## src/rtl/calc_pkg.sv

```systemverilog
// Shared constants, opcodes and FSM encoding for the calculator ALU stage.
package calc_pkg;

  localparam int unsigned NR_W  = 4;
  localparam int unsigned RES_W = 8;

  localparam logic [NR_W-1:0] OP_ADD = 4'b0001;
  localparam logic [NR_W-1:0] OP_SUB = 4'b0010;
  localparam logic [NR_W-1:0] OP_MUL = 4'b0011;
  localparam logic [NR_W-1:0] OP_DIV = 4'b0100;

  typedef enum logic [2:0] {
    ST_IDLE,
    ST_LOAD,
    ST_ITER,
    ST_FIX,
    ST_DONE
  } state_t;

endpackage

```

## src/rtl/calc_seq_muldiv.sv

```systemverilog
// Unsigned 4-iteration shift-add multiplier / restoring divider.
// Divide datapath present only when CALC_ALU_DIV_EN is defined.
module calc_seq_muldiv
  import calc_pkg::*;
(
  input  logic             clk,
  input  logic             rst,
  input  logic             load,
  input  logic             step,
  input  logic             mode,
  input  logic [NR_W-1:0]  a_mag,
  input  logic [NR_W-1:0]  b_mag,
`ifdef CALC_ALU_DIV_EN
  output logic [NR_W-1:0]  quotient,
  output logic [NR_W-1:0]  remainder,
`endif
  output logic [RES_W-1:0] product
);

  logic [RES_W-1:0] acc_q, acc_d, mcand_q, mcand_d;
  logic [NR_W-1:0]  mplier_q, mplier_d;

  always_comb begin
    acc_d    = acc_q;
    mcand_d  = mcand_q;
    mplier_d = mplier_q;
    if (load) begin
      acc_d    = '0;
      mcand_d  = {{(RES_W-NR_W){1'b0}}, a_mag};
      mplier_d = b_mag;
    end else if (step && !mode) begin
      if (mplier_q[0]) acc_d = acc_q + mcand_q;
      mcand_d  = mcand_q << 1;
      mplier_d = mplier_q >> 1;
    end
  end

  always_ff @(posedge clk or negedge rst) begin
    if (!rst) begin
      acc_q    <= '0;
      mcand_q  <= '0;
      mplier_q <= '0;
    end else begin
      acc_q    <= acc_d;
      mcand_q  <= mcand_d;
      mplier_q <= mplier_d;
    end
  end

  assign product = acc_q;

`ifdef CALC_ALU_DIV_EN
  logic [NR_W-1:0] pr_q, pr_d, q_q, q_d, dv_q, dv_d;
  logic [NR_W:0]   sh;

  // Partial remainder stays below the divisor (<=8), so after the subtract
  // the low 4 bits of the shifted value are exact.
  always_comb begin
    pr_d = pr_q;
    q_d  = q_q;
    dv_d = dv_q;
    sh   = {pr_q, q_q[NR_W-1]};
    if (load) begin
      pr_d = '0;
      q_d  = a_mag;
      dv_d = b_mag;
    end else if (step && mode) begin
      if (sh >= {1'b0, dv_q}) begin
        pr_d = sh[NR_W-1:0] - dv_q;
        q_d  = {q_q[NR_W-2:0], 1'b1};
      end else begin
        pr_d = sh[NR_W-1:0];
        q_d  = {q_q[NR_W-2:0], 1'b0};
      end
    end
  end

  always_ff @(posedge clk or negedge rst) begin
    if (!rst) begin
      pr_q <= '0;
      q_q  <= '0;
      dv_q <= '0;
    end else begin
      pr_q <= pr_d;
      q_q  <= q_d;
      dv_q <= dv_d;
    end
  end

  assign quotient  = q_q;
  assign remainder = pr_q;
`endif

endmodule

```

## src/rtl/calc_alu.sv

```systemverilog
// Sequential signed ADD/SUB/MUL/DIV stage with edge-triggered start.
// DIV support is enabled by defining CALC_ALU_DIV_EN.
module calc_alu
  import calc_pkg::*;
(
  input  logic             clk,
  input  logic             rst,
  input  logic [NR_W-1:0]  first_nr,
  input  logic [NR_W-1:0]  second_nr,
  input  logic [NR_W-1:0]  operation,
  input  logic             complement1_finish,
  output logic [RES_W-1:0] result,
  output logic [NR_W-1:0]  remainder,
  output logic             alu_error,
  output logic             alu_busy,
  output logic             alu_done
);

  state_t           state_q, state_d;
  logic             fin_q, start;
  logic [1:0]       cnt_q, cnt_d;
  logic [NR_W-1:0]  a_q, a_d, b_q, b_d, op_q, op_d;
  logic [RES_W-1:0] result_q, result_d;
  logic             err_q, err_d;
  logic             md_load, md_step, md_mode, neg;
  logic [NR_W-1:0]  a_mag, b_mag;
  logic [RES_W-1:0] a_ext, b_ext, product;

  assign start   = complement1_finish & ~fin_q;
  assign a_mag   = a_q[NR_W-1] ? (~a_q + 1'b1) : a_q;
  assign b_mag   = b_q[NR_W-1] ? (~b_q + 1'b1) : b_q;
  assign a_ext   = {{(RES_W-NR_W){a_q[NR_W-1]}}, a_q};
  assign b_ext   = {{(RES_W-NR_W){b_q[NR_W-1]}}, b_q};
  assign neg     = a_q[NR_W-1] ^ b_q[NR_W-1];
  assign md_mode = (op_q == OP_DIV);

`ifdef CALC_ALU_DIV_EN
  logic [NR_W-1:0] rem_q, rem_d, md_quot, md_rem;
`endif

  calc_seq_muldiv u_muldiv (
    .clk       (clk),
    .rst       (rst),
    .load      (md_load),
    .step      (md_step),
    .mode      (md_mode),
    .a_mag     (a_mag),
    .b_mag     (b_mag),
`ifdef CALC_ALU_DIV_EN
    .quotient  (md_quot),
    .remainder (md_rem),
`endif
    .product   (product)
  );

  always_comb begin
    state_d  = state_q;
    cnt_d    = cnt_q;
    a_d      = a_q;
    b_d      = b_q;
    op_d     = op_q;
    result_d = result_q;
    err_d    = err_q;
    md_load  = 1'b0;
    md_step  = 1'b0;
`ifdef CALC_ALU_DIV_EN
    rem_d    = rem_q;
`endif
    case (state_q)
      ST_IDLE: begin
        if (start) begin
          a_d     = first_nr;
          b_d     = second_nr;
          op_d    = operation;
          state_d = ST_LOAD;
        end
      end
      ST_LOAD: begin
        state_d = ST_DONE;
        case (op_q)
          OP_ADD: begin
            result_d = a_ext + b_ext;
            err_d    = 1'b0;
`ifdef CALC_ALU_DIV_EN
            rem_d    = '0;
`endif
          end
          OP_SUB: begin
            result_d = a_ext - b_ext;
            err_d    = 1'b0;
`ifdef CALC_ALU_DIV_EN
            rem_d    = '0;
`endif
          end
          OP_MUL: begin
            md_load = 1'b1;
            cnt_d   = '0;
            state_d = ST_ITER;
          end
`ifdef CALC_ALU_DIV_EN
          OP_DIV: begin
            if (b_q != '0) begin
              md_load = 1'b1;
              cnt_d   = '0;
              state_d = ST_ITER;
            end else begin
              result_d = '0;
              rem_d    = '0;
              err_d    = 1'b1;
            end
          end
`endif
          default: begin
            result_d = '0;
            err_d    = 1'b1;
`ifdef CALC_ALU_DIV_EN
            rem_d    = '0;
`endif
          end
        endcase
      end
      ST_ITER: begin
        md_step = 1'b1;
        cnt_d   = cnt_q + 2'd1;
        if (cnt_q == 2'd3) state_d = ST_FIX;
      end
      ST_FIX: begin
        err_d   = 1'b0;
        state_d = ST_DONE;
`ifdef CALC_ALU_DIV_EN
        if (op_q == OP_DIV) begin
          result_d = neg ? -{{(RES_W-NR_W){1'b0}}, md_quot}
                         :  {{(RES_W-NR_W){1'b0}}, md_quot};
          rem_d    = a_q[NR_W-1] ? -md_rem : md_rem;
        end else begin
          result_d = neg ? -product : product;
          rem_d    = '0;
        end
`else
        result_d = neg ? -product : product;
`endif
      end
      ST_DONE: state_d = ST_IDLE;
      default: state_d = ST_IDLE;
    endcase
  end

  always_ff @(posedge clk or negedge rst) begin
    if (!rst) begin
      state_q  <= ST_IDLE;
      fin_q    <= 1'b0;
      cnt_q    <= '0;
      a_q      <= '0;
      b_q      <= '0;
      op_q     <= '0;
      result_q <= '0;
      err_q    <= 1'b0;
    end else begin
      state_q  <= state_d;
      fin_q    <= complement1_finish;
      cnt_q    <= cnt_d;
      a_q      <= a_d;
      b_q      <= b_d;
      op_q     <= op_d;
      result_q <= result_d;
      err_q    <= err_d;
    end
  end

`ifdef CALC_ALU_DIV_EN
  always_ff @(posedge clk or negedge rst) begin
    if (!rst) rem_q <= '0;
    else      rem_q <= rem_d;
  end
  assign remainder = rem_q;
`else
  assign remainder = '0;
`endif

  assign result    = result_q;
  assign alu_error = err_q;
  assign alu_busy  = (state_q != ST_IDLE);
  assign alu_done  = (state_q == ST_DONE);

endmodule

```

## config.mk

```make
export PLATFORM = ihp-sg13g2
export DESIGN_NAME = calc_alu
export DESIGN_NICKNAME = d
export VERILOG_FILES = /design/src/rtl/calc_pkg.sv /design/src/rtl/calc_seq_muldiv.sv /design/src/rtl/calc_alu.sv
export SDC_FILE = /design/constraint.sdc
export NUM_CORES = 1
export LEC_CHECK = 0
export BUFFER_PORTS_ARGS = -buffer_cell sg13g2_buf_4
export CAP_MARGIN = 20
export CORE_UTILIZATION = 64
export DETAILED_ROUTE_END_ITERATION = 8
export PLACE_DENSITY = 0.95
export SYNTH_ARGS = -nofsm -noshare
export SYNTH_HDL_FRONTEND = slang
export SYNTH_SLANG_ARGS = --single-unit
```

## constraint.sdc

```tcl
create_clock -name clk -period 3.89 [get_ports clk]
set_input_delay 0.9725 -clock clk [delete_from_list [all_inputs] [get_ports clk]]
set_output_delay 0.9725 -clock clk [all_outputs]
set_load 0.005 [all_outputs]
```

== After elaboration in Yosys (flattened, before gate mapping) ==
Index checks and enable logic that the tools add are counted.

* Register bits after elaboration: 47
* Input bits: 15
* Output and inout bits: 15
* Logic and storage cells: 73

* Add/subtract/negate cells: 7
* Eq/ne operators: 13
* Muxes and demuxes: 23
* Bitwise logic cells: 5
* Reduce and logical (&&, ||, !) cells: 14

{| class="wikitable"
|+ Operators with widths
! kind !! number
|-
| $mux 8 || 6
|-
| $pmux 8 s3 || 1
|-
| $mux 4 || 4
|-
| $pmux 8 s2 || 1
|-
| $pmux 3 s4 || 1
|-
| $reduce_and 2->1 || 5
|-
| $mux 3 || 3
|-
| $add 4x1->4 const B || 2
|-
| $add 8x8->8 || 1
|-
| $eq 4x2->1 const B || 2
|-
| $ne 2x2->1 const B || 4
|-
| $neg 8->8 || 1
|-
| $not 4->4 || 2
|-
| $reduce_bool 2->1 || 4
|-
| $eq 3x2->1 const B || 2
|-
| $add 4x4->5 || 1
|-
| $sub 4x4->5 || 1
|-
| $eq 4x1->1 const B || 1
|-
| $eq 4x3->1 const B || 1
|-
| $pmux 1 s2 || 2
|-
| $pmux 2 s2 || 1
|-
| $eq 3x1->1 const B || 1
|-
| $eq 3x3->1 const B || 1
|-
| $logic_not 3->1 || 1
|-
| 11 further kinds || 13
|}

== Depth between registers and ports, before layout ==
Gate-level depths: netlist of run 1.

* Depth after elaboration: 5
* Mapped depth: 9
* Gate-level depth less buffers: 7

== Cells and area by module ==
From an unflattened synthesis of run 1, not the netlist that was laid out.

* Cell total of the unflattened synthesis: 348
* Area, all modules: 5402.9 µm²

{| class="wikitable"
|+ By module, submodules not included
! module !! times used !! cells an instance !! area each (µm²) !! sequential area each (µm²)
|-
| calc_alu || 1 || 195 || 3111.4 || 1322.7
|-
| calc_seq_muldiv || 1 || 153 || 2291.6 || 979.8
|}

== Worst setup path after synthesis of run 1 ==
Ideal clock, no wire load.

* Path kind: input port to flip-flop
* From: input port complement1_finish
* To: register op_q[1]
* Setup time: 0.123 ns
* Arrival: 1.533 ns
* Setup slack: 2.233 ns
* Cell stages on the path: 4
* Path buffers: 1
* Cell sequence: nand2b_1 -> or2_1 -> buf_1 -> mux2_2

* Cells in the longest elaborated chain, start to end: 2

{| class="wikitable"
|+ RTL lines
! element !! RTL line !! text
|-
| from (decl) || calc_alu.sv:11 || <nowiki>input logic complement1_finish,</nowiki>
|-
| $and 1x1->1 || calc_alu.sv:29 || <nowiki>assign start = complement1_finish & ~fin_q;</nowiki>
|-
| $reduce_and 2->1 (no source line) || - ||
|-
| to (signal assigned) || calc_alu.sv:164 || <nowiki>op_q <= op_d;</nowiki>
|-
| to (decl) || calc_alu.sv:22 || <nowiki>logic [NR_W-1:0] a_q, a_d, b_q, b_d, op_q, op_d;</nowiki>
|}

Every way passes these cells.
A chain may end at the register's enable or synchronous reset.

==> out/qor.csv, run 1 <==
stage;metric;value;unit
run_status;outcome;complete, no violations;
sta;Max Clock Skew;0.008953;ns
sta;WHS;0.2889;ns
clocking;Clock Path Buffers;2;
yosys;Synth area leaders;dfrbpq_1 43%, o21ai_1 6.8%, nand2_1 5.7%;
power_and_ir_drop;Leak;0.1626;uW
clocking;Reg clk slew, reported paths;0.05;ns
global_route;first-pass GRT wire length;14.80;mm
floorplan;core box area;7887;um^2
sta;Final TNS setup;0;ns
global_route;initial antenna violation count;0;
global_route;vias in the first global route;2411;
power_and_ir_drop;Peak VDD IR;2693;uV
sta;Max Fclk;543.0;MHz
sta;Tcrit/Tclk final;47.34;%
sta;endpoints failing setup;0;
drt;Iter 0 DRT Violations;202;
clocking;CTS tree;built;
place;GP Congestion;0.4842;
sta;Slew @ Worst Pin;0.3315;ns
clocking;Post-CTS Setup Repair Bufs;0;
hold_path;Hold Path Class;reg -> reg;
clocking;cts bufs inserted;9;
power_and_ir_drop;PD cells;262.1;nW/um^2
power_and_ir_drop;Comb pwr share;29.3;%
global_route;largest net degree at the start of global routing;9;
worst_setup_path;Reg2Reg Depth;7;
worst_setup_path;Worst R2R Setup Slack;2.24;ns
floorplan;die span in y;126.4;um
yosys;area leader, netlist;dfrbpq_1;
power_and_ir_drop;share of power burned in registers;58.7;%
floorplan;number of well taps;0;
drt;DR WL/cell;22.74;um
drt;Via density;6.499;
floorplan;Die Footprint;15980;um^2
drt;TritonRoute pass-1 iters;4;
yosys;Mean Syn Cell Area;15.15;um^2
worst_setup_path;crit path to;result[5]$_DFFE_PN0P_;
yosys;Seq/Total Area, Yosys;43.05;%
floorplan;Starting Density;67.82;%
drt;DRC;0;
clocking;H-tree levels;3;
clocking;# hold bufs at CTS;0;
finish;Antenna Cells;0;
power_and_ir_drop;Net Switching;401.5;uW
worst_setup_path;Crit Path Category;in -> async;
drt;via count;2567;
sta;Slew Limit Fails;0;
floorplan;width of the die;126.4;um
finish;Layout Nets;411;
worst_setup_path;reg2reg end;u_muldiv.product[4]$_DFFE_PN0P_;
worst_setup_path;r2r startpoint;state_q[0]$_DFFE_PN0P_;
yosys;Commonest cells post-synth;47 x dfrbpq_1, 42 x nand2_1, 40 x o21ai_1, 24 x nor2_1, 19 x a21oi_1;
sta;Slew headroom;86.78;%
power_and_ir_drop;clock power share;12.0;%
power_and_ir_drop;P_int;1132;uW
sta;crit path time final;1.841;ns
clocking;Clock Latency Late Sink;0.23;ns
global_route;Total GRT Usage;8.062;%
clocking;# resized after CTS;0;
global_route;GR Overflow Total;0;
yosys;share of the synthesized area in the top cell type;43.05;%
floorplan;row count;23;
yosys;Syn Inst Count;353;
drt;post-route ant nets;0;
place;Port Buffers;25;
clocking;CTS root buffer;buf_4;
finish;layout cell share with drive strength beyond 1;10.89;%
yosys;Synth Register Bits;47;
finish;area growth from synthesis to layout;9.430;%
drt;Routed Wire Length;8.981;mm
clocking;CTS Sinks;47;
floorplan;I/O pin count;30;
yosys;yosys warns;1;
power_and_ir_drop;Sw Share;26.17;%
worst_setup_path;Setup crit start kind;input port;
worst_setup_path;CP required;3.94;ns
sta;max-fanout violation count;0;
sta;RSZ-0062 raised after global routing;false;
flow_run;number of max-cap violations;0;
worst_setup_path;Worst Setup SP;rst;
sta;final hold vios;0;
worst_setup_path;Setup crit end kind;asynchronous set/reset pin;
yosys;top_reg_cell synth;dfrbpq_1;
worst_setup_path;arrival time at the worst endpoint;1.89;ns
yosys;Mapped Area;5349;um^2
yosys;count leader, synth;dfrbpq_1;
worst_setup_path;Worst Path Max Fanout;8;
yosys;Cell variety after synth;39;
place;post-DP HPWL;7.056;mm
-- sequential cells by signal, indices dropped and copies added (netlist names) --
signal,count
cnt_q,2
result,8
alu_error,1
u_muldiv.mplier_q,4
u_muldiv.product,8
a_q,4
fin_q,1
op_q,4
b_q,4
state_q,3
u_muldiv.mcand_q,8
-- through the flow --
step / instance area (um^2) / total power (uW) / utilization, % / cells / setup slack, ns
2_1_floorplan: 5371 / 1211 / - / 356 / 2.233
3_3_place_gp: 5717 / 1332 / 72.49 / 385 / 1.856
3_5_place_dp: 5717 / 1356 / 72.49 / 385 / 1.804
4_1_cts: 5853 / 1537 / 74.21 / 395 / 2.035
5_1_grt: 5853 / 1613 / 74.21 / 395 / 1.946
6_report: 5853 / 1534 / 74.21 / 395 / 2.049
-- critical path, cell delays in order --
cell,delay [ns]
buf_4,0.08
buf_1,0.15
buf_1,0.22
buf_1,0.24
buf_1,0.24
-- cells by family (layout without fill, tap and decap cells) --
logic type / count (synthesis) / count (layout) / share of synthesized area, %
multiplexers: 17 / 17 / 5.801
AO/OA/AOI/OAI: 82 / 82 / 15.16
AND/OR/NAND/NOR: 135 / 135 / 22.25
other: 1 / 4 / 0.1357
XOR/XNOR: 27 / 27 / 7.328
flip-flops: 47 / 47 / 43.05
buffers and inverters: 44 / 83 / 6.276
-- area by class of cell --
type / instances / area [um^2]
fillers: 355 / 2034
repair buffers: 53 / 566.1
clock inverters: 1 / 5.443
clock buffers: 9 / 130.6
inverters: 20 / 116.1
tie cells: 4 / 29.03
flip-flops and latches: 47 / 2302
multi-input cells: 261 / 2703
-- layout by cell type, fill, tap and decap left out, types with 7 or more instances in the layout --
cell and n:
xor2_1 12, nor2_1 24, mux2_1 16, inv_1 19, buf_4 34, xnor2_1 15
nand2_1 42, a22oi_1 12, nand2b_1 9, buf_1 28, a21o_1 8, and2_1 8
nand3_1 15, a21oi_1 19, dfrbpq_1 47, nor3_1 7, o21ai_1 40
-- power by group through the flow --
stage | clock, uW | sequential (uW) | combinational [uW]
2_1_floorplan | 0 | 871 | 340
3_3_place_gp | 0 | 902 | 430
3_5_place_dp | 0 | 909 | 447
4_1_cts | 187 | 901 | 450
5_1_grt | 204 | 914 | 495
6_report | 184 | 901 | 449
-- routing by layer --
metal,global-route usage (%),wire (um),vias to the layer above
Metal1,-,-,1324
Metal2,22.19,4606,1132
Metal3,11.35,3794,111
Metal4,0.05958,579,0
Metal5,0,0,-
-- how the worst min path moves through the flow --
stage	from	end	slack, ns	cells past startpoint
3_3_place_gp	u_muldiv.mplier_q[1]$_DFFE_PN0P_	u_muldiv.mplier_q[1]$_DFFE_PN0P_	0.27	2
5_1_grt	u_muldiv.mplier_q[1]$_DFFE_PN0P_	u_muldiv.mplier_q[1]$_DFFE_PN0P_	0.31	2
6_report	u_muldiv.mplier_q[1]$_DFFE_PN0P_	u_muldiv.mplier_q[1]$_DFFE_PN0P_	0.29	2
4_1_cts	u_muldiv.mplier_q[1]$_DFFE_PN0P_	u_muldiv.mplier_q[1]$_DFFE_PN0P_	0.29	2
3_5_place_dp	u_muldiv.mplier_q[1]$_DFFE_PN0P_	u_muldiv.mplier_q[1]$_DFFE_PN0P_	0.28	2
2_1_floorplan	u_muldiv.mplier_q[1]$_DFFE_PN0P_	u_muldiv.mplier_q[1]$_DFFE_PN0P_	0.26	2
Power figures use the tool's default switching activity.
==> inputs of run 2 (changes only) <==
--- a/config.mk
+++ b/config.mk
@@ -7,9 +7,9 @@
 export LEC_CHECK = 0
 export BUFFER_PORTS_ARGS = -buffer_cell sg13g2_buf_4
 export CAP_MARGIN = 20
-export CORE_UTILIZATION = 64
+export CORE_UTILIZATION = 54
 export DETAILED_ROUTE_END_ITERATION = 8
-export PLACE_DENSITY = 0.95
+export PLACE_DENSITY = 0.87
 export SYNTH_ARGS = -nofsm -noshare
 export SYNTH_HDL_FRONTEND = slang
 export SYNTH_SLANG_ARGS = --single-unit
==> constraint.sdc (replaced) <==
create_clock -name clk -period 1.5 [get_ports clk]
set_input_delay 0.375 -clock clk [delete_from_list [all_inputs] [get_ports clk]]
set_output_delay 0.375 -clock clk [all_outputs]
set_load 0.005 [all_outputs]
==> run 2 against run 1 <==
  * Clock power rose to 2.6 times the previous value
  * Clock-buffer cell count did not move
  * Sequential share of layout area fell by 1.2 points
  * Hold slack got worse by 0.054 ns
  * Cell area rose by 3.3%
  * Largest cell class unchanged
  * Worst setup slack got worse by 2.0 ns
  * Register-to-register slack got worse by 2.2 ns
  * Highest routed layer is now Metal5
  * Via count rose by 1.6%
  * Core utilization fell by 9.5 points
  * Routed wire length rose by 7.3%
==> out/qor.csv, run 2 (synthesis results as in run 1) <==
stage;metric;value;unit
sta;WHS;0.2348;ns
clocking;Clock Latency Late Sink;0.23;ns
worst_setup_path;Crit Path Category;reg -> reg;
floorplan;core box area;9344;um^2
floorplan;I/O pin count;30;
worst_setup_path;crit path cell chain;a22oi_1 > nor3_2 > o21ai_1 > buf_1 > a21o_1 > and4_1 > and4_1 > or3_1;
sta;Final TNS setup;0;ns
global_route;Total GRT Usage;7.599;%
global_route;GR Overflow Total;0;
place;Placed Instance Area;5802;um^2
run_status;outcome;complete, no violations;
worst_setup_path;CP max stage cell;dfrbpq_1;
finish;FILL cells;458;
sta;Max Fclk;705.1;MHz
finish;multi-input logic area;2716;um^2
worst_setup_path;CP required;1.62;ns
floorplan;width of the die;134.5;um
power_and_ir_drop;total power;4052;uW
worst_setup_path;Worst path depth;8;
drt;Via density;6.269;
place;GP Congestion;0.5021;
power_and_ir_drop;Peak VDD IR;7406;uV
sta;final hold vios;0;
worst_setup_path;Reg2Reg Depth;8;
finish;most frequent cells in the layout;44 x dfrbpq_1, 42 x nand2_1, 40 x o21ai_1, 36 x buf_1, 34 x buf_4;
sta;max-fanout violation count;0;
clocking;Reg clk slew, reported paths;0.05;ns
hold_path;Hold Path Class;in -> reg;
floorplan;Die Footprint;18100;um^2
worst_setup_path;Setup crit end kind;register;
place;dpl ws;-0.003550;ns
sta;final worst slack;0.08181;ns
clocking;H-tree levels;3;
worst_setup_path;delay of the slowest critical-path stage;0.23;ns
finish;Design Area, Final;6047;um^2
drt;Iter 0 DRT Violations;236;
global_route;initial antenna violation count;0;
finish;Antenna Cells;0;
sta;crit path time final;1.418;ns
clocking;CTS tree;built;
drt;DRC;0;
finish;commonest non-fill, non-tap cell in the layout;dfrbpq_1;
hold_path;Hold Path Stages;1;
drt;post-route ant nets;0;
power_and_ir_drop;PD cells;670.1;nW/um^2
sta;Slew headroom;88.89;%
sta;endpoints failing setup;0;
finish;Layout Nets;432;
floorplan;row count;25;
sta;Slew Limit Fails;0;
drt;TritonRoute pass-1 iters;4;
global_route;first-pass GRT wire length;15.65;mm
sta;Slew @ Worst Pin;0.2785;ns
worst_setup_path;arrival time at the worst endpoint;1.54;ns
floorplan;Starting Density;57.24;%
worst_setup_path;Largest delay share family, worst path;simple AND/OR/NAND/NOR gates;
worst_setup_path;WP buf/inv;1;
clocking;Clock Path Buffers;2;
worst_setup_path;Worst Path Max Fanout;5;
finish;layout cell share with drive strength beyond 1;14.66;%
drt;DR WL/cell;23.17;um
clocking;CTS root buffer;buf_4;
worst_setup_path;cell mode on critical path;and4_1;
place;Port Buffers;25;
sta;Max Clock Skew;0.005850;ns
floorplan;number of well taps;0;
clocking;# hold bufs at CTS;0;
finish;area occupied by registers;2308;um^2
sta;Tcrit/Tclk final;94.55;%
finish;area growth from synthesis to layout;13.06;%
clocking;CTS Sinks;47;
drt;via count;2608;
clocking;cts bufs inserted;9;
global_route;largest net degree at the start of global routing;9;
power_and_ir_drop;Leak;0.2426;uW
flow_run;number of max-cap violations;0;
worst_setup_path;Setup crit start kind;register;
global_route;vias in the first global route;2605;
floorplan;die span in y;134.5;um
drt;Routed Wire Length;9.637;mm
place;post-DP HPWL;7.507;mm
==> run 2: worst paths after layout <==
kind	to	slack (ns)	start
min in group asynchronous	a_q[1]$_DFFE_PN0P_	0.32	rst
max	u_muldiv.product[7]$_DFFE_PN0P_	0.08	u_muldiv.mcand_q[1]$_DFFE_PN0P_
min	fin_q$_DFF_PN0_	0.23	complement1_finish
max reg2reg	u_muldiv.product[7]$_DFFE_PN0P_	0.08	u_muldiv.mcand_q[1]$_DFFE_PN0P_
min reg2reg	u_muldiv.mplier_q[2]$_DFFE_PN0P_	0.29	u_muldiv.mplier_q[2]$_DFFE_PN0P_
max in group asynchronous	u_muldiv.product[6]$_DFFE_PN0P_	0.75	rst
==> run 2: repair_timing <==
item | CTS | global route
resized for setup | 0 | 9
setup buffers | 1 | 10
setup endpoints to repair | 4 | 16
pin swaps | 1 | 6
gates cloned | 0 | 0
==> run 2: power breakdown <==
group	switching (uW)	internal, uW
registers	212	2120
logic	603	643
clock network	255	222
total	1070	2980
==> run 2: cell type report <==
| cell class | instances | share of cell area, % |
|---|---|---|
| tie cells | 4 | 0.4800 |
| flip-flops and latches | 47 | 38.16 |
| repair buffers | 74 | 12.27 |
| clock buffers | 9 | 2.160 |
| multi-input cells | 261 | 44.91 |
| inverters | 20 | 1.920 |
| clock inverters | 1 | 0.09001 |
==> run 2: per-stage QoR <==
stage                     utilization, %  instances
after detailed placement           62.10        395
final                              64.72        416
after global routing               64.72        416
after floorplan                        -        356
after CTS                          63.65        406
after global placement             62.10        395
==> run 2: layer usage <==
metal,global-route usage [%],wire length [um],vias to the layer above
Metal2,20.07,5342,1175
Metal1,-,-,1365
Metal3,11.33,3982,66
Metal5,0,9,-
Metal4,0.02596,303,2
==> inputs of run 3 (changes only) <==
--- a/config.mk
+++ b/config.mk
@@ -5,11 +5,12 @@
 export SDC_FILE = /design/constraint.sdc
 export NUM_CORES = 1
 export LEC_CHECK = 0
-export BUFFER_PORTS_ARGS = -buffer_cell sg13g2_buf_4
 export CAP_MARGIN = 20
-export CORE_UTILIZATION = 54
+export CORE_UTILIZATION = 57
 export DETAILED_ROUTE_END_ITERATION = 8
+export DONT_BUFFER_PORTS = 1
 export PLACE_DENSITY = 0.87
+export REMOVE_ABC_BUFFERS = 1
 export SYNTH_ARGS = -nofsm -noshare
 export SYNTH_HDL_FRONTEND = slang
 export SYNTH_SLANG_ARGS = --single-unit
==> run 3 against run 2 <==
  * Sequential share of layout area is 2.8 points higher
  * Via count shrank 2.7%
  * Non-clock buffer count shrank 32
  * Clock-buffer cell count unchanged
  * Hold slack worse by 0.061 ns
  * Cell area fell by 7.1%
  * Critical path type unchanged
  * Critical endpoint unchanged
  * Largest cell class unchanged
==> out/qor.csv, run 3 (synthesis results as in run 1) <==
stage;metric;value;unit
global_route;initial antenna violation count;0;
power_and_ir_drop;Leak;0.2486;uW
worst_setup_path;Worst R2R Setup Slack;0.06;ns
clocking;cts bufs inserted;9;
finish;Antenna Cells;0;
worst_setup_path;Crit Path Category;reg -> reg;
clocking;Clock Latency Late Sink;0.23;ns
sta;Tcrit/Tclk final;96.02;%
floorplan;width of the die;131.9;um
hold_path;HP Start;complement1_finish;
sta;WHS;0.1735;ns
sta;Slew headroom;90.05;%
hold_path;Hold Path Class;in -> reg;
sta;max-fanout violation count;0;
worst_setup_path;r2r startpoint;u_muldiv.mcand_q[2]$_DFFE_PN0P_;
finish;Finished Core Util;61.63;%
hold_path;Hold EP;fin_q$_DFF_PN0_;
worst_setup_path;reg2reg end;u_muldiv.product[7]$_DFFE_PN0P_;
drt;post-route ant nets;0;
clocking;Clock Path Buffers;2;
global_route;largest net degree at the start of global routing;48;
clocking;CTS tree;built;
drt;Routed Wire Length;9.331;mm
clocking;CTS Sinks;47;
drt;via count;2537;
floorplan;Die Footprint;17390;um^2
sta;Final TNS setup;0;ns
floorplan;Starting Density;58.67;%
drt;Iter 0 DRT Violations;237;
worst_setup_path;Setup crit start kind;register;
clocking;CTS root buffer;buf_4;
floorplan;number of well taps;0;
hold_path;Hold Path Stages;0;
worst_setup_path;Reg2Reg Depth;8;
floorplan;die span in y;131.9;um
sta;Slew @ Worst Pin;0.2494;ns
sta;crit path time final;1.440;ns
drt;TritonRoute pass-1 iters;4;
global_route;vias in the first global route;2371;
global_route;Total GRT Usage;7.551;%
sta;Slew Limit Fails;0;
power_and_ir_drop;Peak VDD IR;4816;uV
finish;layout cell share with drive strength beyond 1;7.031;%
power_and_ir_drop;PD cells;691.6;nW/um^2
global_route;first-pass GRT wire length;15.13;mm
clocking;Reg clk slew, reported paths;0.05;ns
floorplan;I/O pin count;30;
floorplan;row count;25;
floorplan;core box area;9117;um^2
finish;commonest non-fill, non-tap cell in the layout;dfrbpq_1;
clocking;H-tree levels;3;
drt;DRC;0;
clocking;# hold bufs at CTS;0;
finish;area growth from synthesis to layout;5.054;%
sta;Max Clock Skew;0.006922;ns
flow_run;number of max-cap violations;0;
worst_setup_path;arrival time at the worst endpoint;1.55;ns
place;Port Buffers;0;
sta;final hold vios;0;
finish;most frequent cells in the layout;46 x dfrbpq_1, 42 x nand2_1, 40 x o21ai_1, 34 x buf_1, 24 x nor2_1;
worst_setup_path;CP required;1.61;ns
finish;Layout Nets;400;
place;post-DP HPWL;7.035;mm
sta;endpoints failing setup;0;
worst_setup_path;Worst Path Max Fanout;5;
sta;Max Fclk;694.3;MHz
run_status;outcome;complete, no violations;
global_route;GR Overflow Total;0;
drt;DR WL/cell;24.30;um
drt;Via density;6.607;
place;GP Congestion;0.4644;
worst_setup_path;Setup crit end kind;register;
[run 3: cell types whose count changed in the layout (fill, tap and decap cells not counted), moves of 2 or more]
| cell | change |
|---|---|
| buf_4 | -23 |
| buf_2 | -7 |
| buf_1 | -2 |
| dfrbpq_1 | +2 |
| dfrbpq_2 | -2 |
[run 3: what timing repair did]
action / in CTS / in global routing
pin swaps: 2 / 5
gates resized for setup: 0 / 2
endpoints found under the setup margin: 5 / 21
gates cloned: 0 / 0
setup buffers: 4 / 9
[run 3: through the flow]
| step | cells | power, uW | area (um^2) | worst slack [ns] |
|---|---|---|---|---|
| floorplan | 332 | 3082 | 5151 | -0.5130 |
| global placement | 361 | 3316 | 5367 | 0.09704 |
| detailed placement | 361 | 3382 | 5367 | 0.006018 |
| CTS | 375 | 3867 | 5534 | 0.00008271 |
| global route | 384 | 4094 | 5619 | -0.02364 |
| finish | 384 | 3886 | 5619 | 0.05977 |
[run 3: worst max path at each step]
stage                                               start  slack (ns)  cells after the start                              end
after floorplan                    state_q[0]$_DFFE_PN0P_       -0.51                      6  u_muldiv.product[3]$_DFFE_PN0P_
after global placement                op_q[2]$_DFFE_PN0P_         0.1                      7            result[6]$_DFFE_PN0P_
after detailed placement              op_q[3]$_DFFE_PN0P_       0.006                      7            result[5]$_DFFE_PN0P_
after CTS                 u_muldiv.mcand_q[1]$_DFFE_PN0P_     0.00008                      7  u_muldiv.product[7]$_DFFE_PN0P_
after global routing      u_muldiv.mcand_q[2]$_DFFE_PN0P_       -0.02                      8  u_muldiv.product[7]$_DFFE_PN0P_
final                     u_muldiv.mcand_q[2]$_DFFE_PN0P_        0.06                      8  u_muldiv.product[7]$_DFFE_PN0P_
[run 3: per-layer routing]
layer / track usage, % / routed length, um / up-vias
Metal2: 21.44 / 4976 / 1147
Metal4: 0.08132 / 531 / 0
Metal1: - / - / 1301
Metal5: 0 / 0 / -
Metal3: 10.16 / 3822 / 89
[run 3: layout make-up]
class | count | area (um^2)
clock buffer | 9 | 130.6
clock inverter | 1 | 5.443
fill | 463 | 3498
inverter | 20 | 116.1
multi-input combinational | 261 | 2703
sequential | 47 | 2304
tie | 4 | 29.03
timing repair buffer | 42 | 330.2
[run 3: critical path, cell delays in order (launching register included)]
cell      delay, ns
dfrbpq_1       0.22
and2_1         0.11
or2_1          0.12
o21ai_1        0.22
buf_1          0.14
a21o_1         0.10
and4_1         0.17
and4_1         0.16
or3_1          0.08
[run 3: power by group]
| part | total (uW) | internal [uW] | switching, uW |
|---|---|---|---|
| registers | 2340 | 2110 | 231 |
| clock network | 492 | 223 | 269 |
| logic | 1050 | 505 | 547 |
